<file path="config.mk">
export PLATFORM = asap7
export DESIGN_NAME = sisc_ir_sequencer_flat
export DESIGN_NICKNAME = d
export VERILOG_FILES = /design/src/rtl/sisc_ir_sequencer_pkg.sv /design/src/rtl/sisc_ir_sequencer_if.sv /design/src/rtl/sisc_ir_sequencer_prog_mem.sv /design/src/rtl/sisc_ir_sequencer.sv /design/src/flat_wrapper.sv
export SDC_FILE = /design/constraint.sdc
export NUM_CORES = 2
export LEC_CHECK = 0
export BUFFER_PORTS_ARGS = -buffer_cell BUFx2_ASAP7_75t_R
export CAP_MARGIN = 20
export CORE_ASPECT_RATIO = 0.9
export CORE_UTILIZATION = 52
export CORNER = TC
export CTS_CLUSTER_DIAMETER = 15
export DETAILED_ROUTE_END_ITERATION = 12
export PLACE_DENSITY = 0.7
export SYNTH_ARGS = -nofsm -noshare
export SYNTH_HDL_FRONTEND = slang
export SYNTH_SLANG_ARGS = --single-unit
export TNS_END_PERCENT = 30
</file>
<file path="constraint.sdc">
# times in ps, capacitances in fF
create_clock -name clk -period 465 [get_ports clk]
set_input_delay 23.25 -clock clk [delete_from_list [all_inputs] [get_ports clk]]
set_output_delay 23.25 -clock clk [all_outputs]
set_load 10 [all_outputs]
</file>
<file path="src/rtl/sisc_ir_sequencer_pkg.sv">
`default_nettype none
// ============================================================================
// Module   : sisc_ir_sequencer_pkg
// Brief    : Shared opcodes, NOP word and state encoding for the ir sequencer.
// Revision : 1.0 - initial release
// ============================================================================
package sisc_ir_sequencer_pkg;

    localparam int          c_OPC_W  = 4;
    localparam logic [3:0]  c_OP_NOP = 4'h0;
    localparam logic [3:0]  c_OP_HLT = 4'hF;
    localparam logic [31:0] c_IR_NOP = {c_OP_NOP, 28'h0};

    typedef logic [1:0] state_t;
    localparam state_t c_ST_IDLE = 2'd0;
    localparam state_t c_ST_RUN  = 2'd1;
    localparam state_t c_ST_DONE = 2'd2;

    function automatic logic is_hlt(input logic [c_OPC_W-1:0] opc);
        return opc == c_OP_HLT;
    endfunction

endpackage
`default_nettype wire

</file>
<file path="src/rtl/sisc_ir_sequencer_if.sv">
`default_nettype none
// ============================================================================
// Module   : sisc_ir_sequencer_if
// Brief    : Program-store write bus between loader (master) and sequencer.
// Revision : 1.0 - initial release
// ============================================================================
interface sisc_ir_sequencer_if #(
    parameter int IR_W   = 32,
    parameter int ADDR_W = 6
);
    logic              wr_en;
    logic [ADDR_W-1:0] wr_addr;
    logic [IR_W-1:0]   wr_data;
    logic              wr_err;

    modport master (output wr_en, output wr_addr, output wr_data, input  wr_err);
    modport slave  (input  wr_en, input  wr_addr, input  wr_data, output wr_err);
endinterface
`default_nettype wire

</file>
<file path="src/rtl/sisc_ir_sequencer_prog_mem.sv">
`default_nettype none
// ============================================================================
// Module   : sisc_ir_sequencer_prog_mem
// Brief    : DEPTH x IR_W program store, one write port, one synchronous read.
// Revision : 1.0 - initial release
// ============================================================================
module sisc_ir_sequencer_prog_mem #(
    parameter int IR_W   = 32,
    parameter int DEPTH  = 64,
    parameter int ADDR_W = 6
) (
    input  wire logic              i_clk,
    input  wire logic              i_we,
    input  wire logic [ADDR_W-1:0] i_waddr,
    input  wire logic [IR_W-1:0]   i_wdata,
    input  wire logic [ADDR_W-1:0] i_raddr,
    output logic      [IR_W-1:0]   o_rdata
);
    logic [IR_W-1:0] r_mem [DEPTH];
    logic [IR_W-1:0] r_rdata;

    // Write-first so a word written in the start cycle is the one fetched.
    always_ff @(posedge i_clk) begin
        if (i_we) begin
            r_mem[i_waddr] <= i_wdata;
        end
        if (i_we && (i_waddr == i_raddr)) begin
            r_rdata <= i_wdata;
        end else begin
            r_rdata <= r_mem[i_raddr];
        end
    end

    assign o_rdata = r_rdata;
endmodule
`default_nettype wire

</file>
<file path="src/rtl/sisc_ir_sequencer.sv">
`default_nettype none
// ============================================================================
// Module   : sisc_ir_sequencer
// Brief    : Plays a loaded program onto the SISC ir port, HOLD_CYC cycles/word.
// Revision : 1.0 - initial release
// ============================================================================
module sisc_ir_sequencer
    import sisc_ir_sequencer_pkg::*;
#(
    parameter int IR_W     = 32,
    parameter int DEPTH    = 64,
    parameter int ADDR_W   = 6,
    parameter int HOLD_CYC = 5
) (
    input  wire logic            clk,
    input  wire logic            rst,
    sisc_ir_sequencer_if.slave   prog,
    input  wire logic [ADDR_W:0] prog_len,
    input  wire logic            loop_en,
    input  wire logic            start,
    input  wire logic            stall,
    output logic [IR_W-1:0]      ir,
    output logic                 ir_valid,
    output logic                 busy,
    output logic                 done,
    output logic                 halted,
    output logic [ADDR_W-1:0]    pc
);
    localparam int                 c_HOLD_W    = (HOLD_CYC > 1) ? $clog2(HOLD_CYC) : 1;
    localparam logic [c_HOLD_W-1:0] c_HOLD_LAST = c_HOLD_W'(HOLD_CYC - 1);
    localparam logic [ADDR_W:0]    c_DEPTH     = (ADDR_W + 1)'(DEPTH);

    state_t              r_state, w_state_nxt;
    logic [ADDR_W-1:0]   r_pc, w_pc_nxt;
    logic [c_HOLD_W-1:0] r_hold, w_hold_nxt;
    logic [ADDR_W:0]     r_len, w_len_nxt;
    logic                r_loop, w_loop_nxt;
    logic                r_halted, w_halted_nxt;
    logic                r_wr_err;
    logic                w_run, w_we, w_last_word;
    logic [IR_W-1:0]     w_rdata;

    assign w_run       = (r_state == c_ST_RUN);
    assign w_we        = prog.wr_en & ~w_run;
    assign w_last_word = ({1'b0, r_pc} == (r_len - (ADDR_W + 1)'(1)));

    // Read address is next cycle's pc, so the fetched word lands with the pc update.
    sisc_ir_sequencer_prog_mem #(
        .IR_W   (IR_W),
        .DEPTH  (DEPTH),
        .ADDR_W (ADDR_W)
    ) u_prog_mem (
        .i_clk   (clk),
        .i_we    (w_we),
        .i_waddr (prog.wr_addr),
        .i_wdata (prog.wr_data),
        .i_raddr (w_pc_nxt),
        .o_rdata (w_rdata)
    );

    always_comb begin
        w_state_nxt  = r_state;
        w_pc_nxt     = r_pc;
        w_hold_nxt   = r_hold;
        w_len_nxt    = r_len;
        w_loop_nxt   = r_loop;
        w_halted_nxt = r_halted;
        case (r_state)
            c_ST_RUN: begin
                if (!stall) begin
                    if (r_hold == c_HOLD_LAST) begin
                        w_hold_nxt = '0;
                        if (is_hlt(w_rdata[IR_W-1 -: c_OPC_W])) begin
                            w_state_nxt  = c_ST_DONE;
                            w_halted_nxt = 1'b1;
                        end else if (w_last_word) begin
                            if (r_loop) begin
                                w_pc_nxt = '0;
                            end else begin
                                w_state_nxt = c_ST_DONE;
                            end
                        end else begin
                            w_pc_nxt = r_pc + ADDR_W'(1);
                        end
                    end else begin
                        w_hold_nxt = r_hold + c_HOLD_W'(1);
                    end
                end
            end
            default: begin
                if (start) begin
                    w_len_nxt    = (prog_len > c_DEPTH) ? c_DEPTH : prog_len;
                    w_loop_nxt   = loop_en;
                    w_halted_nxt = 1'b0;
                    w_pc_nxt     = '0;
                    w_hold_nxt   = '0;
                    w_state_nxt  = (prog_len == '0) ? c_ST_DONE : c_ST_RUN;
                end
            end
        endcase
    end

    always_ff @(posedge clk) begin
        if (rst) begin
            r_state  <= c_ST_IDLE;
            r_pc     <= '0;
            r_hold   <= '0;
            r_len    <= '0;
            r_loop   <= 1'b0;
            r_halted <= 1'b0;
            r_wr_err <= 1'b0;
        end else begin
            r_state  <= w_state_nxt;
            r_pc     <= w_pc_nxt;
            r_hold   <= w_hold_nxt;
            r_len    <= w_len_nxt;
            r_loop   <= w_loop_nxt;
            r_halted <= w_halted_nxt;
            r_wr_err <= prog.wr_en & w_run;
        end
    end

    assign ir          = w_run ? w_rdata : IR_W'(c_IR_NOP);
    assign ir_valid    = w_run;
    assign busy        = w_run;
    assign done        = (r_state == c_ST_DONE);
    assign halted      = r_halted;
    assign pc          = r_pc;
    assign prog.wr_err = r_wr_err;
endmodule
`default_nettype wire
</file>
<file path="src/flat_wrapper.sv">
// flat-port wrapper written by rule: the top's interface ports become plain ports
module sisc_ir_sequencer_flat import sisc_ir_sequencer_pkg::*;
#(
    parameter int IR_W     = 32,
    parameter int DEPTH    = 64,
    parameter int ADDR_W   = 6,
    parameter int HOLD_CYC = 5
)
  (clk, rst, prog_len, loop_en, start, stall, ir, ir_valid, busy, done, halted, pc, prog_wr_en, prog_wr_addr, prog_wr_data, prog_wr_err);
  sisc_ir_sequencer_if #(.IR_W(IR_W), .ADDR_W(ADDR_W)) prog_i ();
  input  wire logic clk;
  input  wire logic rst;
  input  wire logic [ADDR_W:0] prog_len;
  input  wire logic loop_en;
  input  wire logic start;
  input  wire logic stall;
  output logic [IR_W-1:0] ir;
  output logic ir_valid;
  output logic busy;
  output logic done;
  output logic halted;
  output logic [ADDR_W-1:0] pc;
  input wire logic [$bits(prog_i.wr_en)-1:0] prog_wr_en;
  input wire logic [$bits(prog_i.wr_addr)-1:0] prog_wr_addr;
  input wire logic [$bits(prog_i.wr_data)-1:0] prog_wr_data;
  output wire logic [$bits(prog_i.wr_err)-1:0] prog_wr_err;
  assign prog_i.wr_en = prog_wr_en;
  assign prog_i.wr_addr = prog_wr_addr;
  assign prog_i.wr_data = prog_wr_data;
  assign prog_wr_err = prog_i.wr_err;
  sisc_ir_sequencer #(.IR_W(IR_W), .DEPTH(DEPTH), .ADDR_W(ADDR_W), .HOLD_CYC(HOLD_CYC)) u_core (.clk(clk), .rst(rst), .prog(prog_i), .prog_len(prog_len), .loop_en(loop_en), .start(start), .stall(stall), .ir(ir), .ir_valid(ir_valid), .busy(busy), .done(done), .halted(halted), .pc(pc));
endmodule
</file>
Word-level counts from Yosys, hierarchy flattened
Memory sizes are Yosys's and may differ from the RTL's. A register that Yosys moved wholly into a read port is not among the register bits. Index checks and enable logic that the tools add are counted.

Bits in registers: 21. Latch bits: 0. RAM bits: 2048. ROM bits: 0. Bits of input ports: 51. Output and inout bits: 43. Memories: 1.

Add/sub/neg operators: 3. Multiply operators: 0. Div/mod/pow operators: 0. $lt $le $gt $ge: 1. Equality and inequality tests: 10. Shift operators: 0. Mux-type cells: 28. Bitwise operators: 3. Reductions and logical operators: 6.

Memory list: u_core.u_prog_mem.r_mem (words 64, width 32, rd ports 1, clocked after memory_dff 1, wr ports 1, RTL line sisc_ir_sequencer_prog_mem.sv:19) `logic [IR_W-1:0] r_mem [DEPTH];`.

Operators by type and width (number): 6-bit 2-to-1 mux (7); 32-bit 2-to-1 mux (1); 2-bit 2-to-1 mux (8); 3-bit 2-to-1 mux (4); 6-bit by 7-bit == test with 1-bit output (1); 7-bit greater-than comparator (second input constant) (1); 7-bit zero test (1); 1-bit 2-to-1 mux (7); 7-bit 2-to-1 mux (1); 7-bit by 1-bit subtractor with 7-bit output (second input constant) (1); 6-bit by 1-bit adder with 6-bit output (second input constant) (1); 2-bit inequality test (second input constant) (3); 3-bit inequality test (second input constant) (2); 5-bit AND reduction (1); 4-bit == test (second input constant) (1); 2-bit AND reduction (2); 4-bit AND reduction (1); 3-bit by 1-bit adder with 3-bit output (second input constant) (1); 3-bit == test (second input constant) (1); 1-bit AND (2); 2-bit by 1-bit == test with 1-bit output (second input constant) (1); 2-bit == test (second input constant) (1); 2-bit nonzero test (1); 1-bit inverter (1).

Depth between registers and ports, before layout
Depth after elaboration: 7. Gate-level depth with buffers: 14. Gate-level depth less buffers: 9.

By module
A second synthesis with hierarchy kept.

Cell total of the unflattened synthesis: 10954. Area, all modules: 1384.006 sq um.

Modules (own cells, without submodules): sisc_ir_sequencer_prog_mem (times used 1, cells each 10712, area each 1356.567 sq um); sisc_ir_sequencer (times used 1, cells each 242, area each 27.440 sq um).

Worst setup path after synthesis
Ideal clock, no wire load.

Kind: flip-flop to output port. Start point: reg with a tool-made name. End point: out ir[26]. Arrival: 400.8 ps. Slack: 40.9 ps. Stages on the path, launching flop included: 13. Path buffers: 5. Path through: DFFHQNx1 -> BUFx6f -> INVx3 -> BUFx6f -> BUFx3 -> BUFx2 -> BUFx2 -> AO21x1 -> AO21x1 -> OA211x2 -> OR3x1 -> OA211x2 -> AOI211x1.

RTL lines: to (decl) (RTL line flat_wrapper.sv:17) `output logic [IR_W-1:0] ir;`.

==> flow_summary.json <==
{
  "cts_made_buffers": 107,
  "route.m4.wl_mm": 4.654,
  "htree_num_levels": 3,
  "firstDrtPassIters": 6,
  "crit_fanout": 25,
  "instances_no_fill": 11613,
  "synth.largest_area_cell": "DFFHQNx1",
  "drc_errors": 0,
  "yosys_warnings": 1,
  "fin_nets": 11028,
  "initial_core_util_pct": 52.42,
  "clkSinkCount": 2075,
  "die_w_um": 56.67,
  "wl_m3_mm": 16.42,
  "drive_gt1_share_pct": 21.46,
  "cpLargestDelayFamily": "compound AO/OA/AOI/OAI gates",
  "max_slew_margin_pct": 5.329,
  "critPathCaptureType": "output pin",
  "r2r_slack_ps": -18,
  "crit_path_frequent_cell": "OA211x2",
  "yosysMostFrequentCell": "AO21x1",
  "rows": 181,
  "fmax_mhz": 1720,
  "postLayoutCoreUtil_pct": 55.76,
  "coreArea_mm2": 0.002668,
  "powerDensity_mw_per_mm2": 11260,
  "reg2reg_depth": 14,
  "tightest_slew_ps": 302.9,
  "status": "finished, violations left",
  "min_from": "prog_wr_data[12]",
  "synth_fp_nets": 11254,
  "path_buf_inv": 5,
  "synth.avg_cell_area_um2": 0.1248,
  "startpoint_type": "register",
  "grt_pass1_wl_mm": 50.82,
  "vias": 99066,
  "area_growth_pct": 6.372,
  "p_leak_nw": 1409,
  "finalWorstSetupSlack_ps": -116.5,
  "routed_via_density": 8.531,
  "clkTransAtPathRegs_ps": 21,
  "path_cells": "BUFx12f -> BUFx12f -> INVx8 -> BUFx16f -> OA211x2 -> OR3x1 -> AO21x1 -> OA211x2 -> OR3x1 -> OA211x2 -> BUFx6f",
  "slew_viol_final": 0,
  "yosysSeqAreaShare_pct": 43.26,
  "hold_class": "in -> reg",
  "clockRootBuffer": "BUFx16f",
  "finClkSkew_ps": 16.82,
  "netlist_instances": 11203,
  "die-area_mm2": 0.002901,
  "layout_min_cycle_time_ps": 581.5,
  "ant_nets": 0,
  "place_congestion": 0.5879,
  "routed_wl_mm": 35.30,
  "ios": 94,
  "cts_tree": "done",
  "ys_top_cells_by_area": "DFFHQNx1 43%, AO21x1 21%, NOR2x1 13%",
  "setup_viol": 46,
  "fin_crit_sh_pct": 125.0,
  "violations": "setup timing",
  "worst-setup-path-type": "reg -> out",
  "synth_ff_type": "DFFHQNx1",
  "hold_violations": 0,
  "gr-total-overflow": 0,
  "ys_ff_latch": 2075,
  "wl_per_cell_um": 3.040,
  "peakVddDrop_mv": 5.599,
  "synthTopCellsByCount": "3334 x AO21x1, 2075 x DFFHQNx1, 2063 x NOR2x1",
  "cp.required_ps": 442,
  "cap_viol_max_count": 0,
  "min_path_cells": 3,
  "num_antenna_cells": 0,
  "dp.cells": 11210,
  "ctsLongestPathBuffers": 3,
  "die_h_um": 51.20,
  "wl_m2_mm": 13.60,
  "clock_latency_ps": 114,
  "yosysTopAreaCellShare_pct": 43.26,
  "io_buffers": 93,
  "syn_area_mm2": 0.001399,
  "synth.distinct_cells": 40,
  "grt_max_degree": 83,
  "grt_setup_unrepaired": "true",
  "crit_arrival_ps": 558,
  "grt_pass1_vias": 85606,
  "drt-initial-drc-count": 2690,
  "async_flop_share_pct": 0,
  "worst_path_max_delay_cell": "DFFHQNx3",
  "hold_end": "u_core.u_prog_mem.r_mem[40][12]",
  "cpPeakStageDelay_ps": 71,
  "grt_use_total_pct": 13.93,
  "dpl.hpwl_mm": 21.67
}
==> tightest hold or removal path, stage by stage <==
cell and delay (ps):
BUFx2 15, BUFx2 46, AO21x1 43
==> cells in the final DEF, fill, tap and decap left out, types with 4 or more instances in the layout <==
cell and count:
AND2x2 814, AND2x4 8, AND3x1 118, AND3x2 7
AND4x1 11, AO21x1 3332, AO221x1 18, AOI211x1 27
AOI21x1 49, BUFx10 43, BUFx12f 35, BUFx16f 11
BUFx2 225, BUFx24 128, BUFx3 280, BUFx4 6
BUFx4f 41, BUFx6f 189, BUFx8 6, DFFHQNx1 2069
DFFHQNx3 5, INVx1 333, INVx3 14, INVx8 5
NAND2x1 355, NOR2x1 2063, OA211x2 402, OA21x2 52
OA33x2 4, OAI21x1 94, OAI22x1 21, OR2x2 65
OR3x1 181, OR4x1 7, XNOR2x2 6
==> metal layers <==
metal,up-vias,global-route usage [%],share of wire (%)
M1,36680,-,-
M6,2,0,0.023
M2,54899,35.67,39
M7,-,0,0.0057
M4,442,2.560,13
M5,10,1.768,1.8
M3,7033,27.91,47
==> registers in the layout, indices dropped and copies added (netlist names), named ones only <==
| register | count |
|---|---|
| u_core.r_state | 2 |
| u_core.pc | 6 |
| u_core.prog.wr_err | 1 |
| u_core.r_len | 7 |
| u_core.r_hold | 3 |
| u_core.halted | 1 |
| u_core.u_prog_mem.r_mem | 2048 |
| u_core.r_loop | 1 |
==> cells by family (layout without fill, tap and decap cells) <==
group / Yosys count / in the layout / synth area share, %
AOI/OAI and AO/OA: 4014 / 4014 / 26.73
xor gates and xnor gates: 8 / 8 / 0.09174
buffers and inverters: 1465 / 1330 / 7.084
DFF: 2075 / 2075 / 43.26
and+or+nand+nor: 3641 / 3641 / 22.83
==> worst max path at each step <==
stage	slack, ps	from	cells after the start	endpoint
3_5_place_dp	-2	register	12	ir[11]
2_1_floorplan	41	register	12	ir[26]
4_1_cts	-115	register	12	ir[25]
3_3_place_gp	-0.3	register	12	ir[22]
6_report	-116	register	11	ir[6]
5_1_grt	-130	register	11	ir[6]
==> repair_timing <==
action                     in CTS  in global routing
pin swaps                      10                 40
resized for setup             146                 92
setup endpoints to repair      33                 41
setup buffers                   8                 16
hold buffers                  155                  0
hold endpoints to repair     1006                  0
cloned                          8                 16
==> where the power goes <==
| part | leakage (nW) | total (W) | internal, W | switching, W |
|---|---|---|---|---|
| sequential | 466 | 0.00816 | 0.00731 | 0.000854 |
| combinational | 842 | 0.00370 | 0.00235 | 0.00135 |
| clock | 101 | 0.00488 | 0.00296 | 0.00192 |
==> through the flow <==
stage	hold slack, ps	area, µm²	power [W]	TNS, ps	setup WS [ps]
after global placement	56.77	1396	0.01189	-0.3018	-0.3018
after global routing	9.949	1488	0.01711	-4078	-130.3
after CTS	0.1053	1480	0.01672	-3342	-115.2
final	15.45	1488	0.01674	-3275	-116.5
after floorplan	25.10	1399	0.01160	0	40.93
after detailed placement	57.12	1396	0.01194	-2.481	-1.880
==> area by class of cell <==
cell class | instances | area, µm²
flip-flops and latches | 2075 | 605.2
repair inverters | 3 | 0.5540
multi-input cells | 7663 | 695.1
clock inverters | 24 | 3.106
inverters | 339 | 15.45
clock buffers | 176 | 61.37
fillers | 12858 | 1180
repair buffers | 788 | 91.01
well taps | 545 | 15.89
No activity file was read; power rests on OpenSTA's default activity.
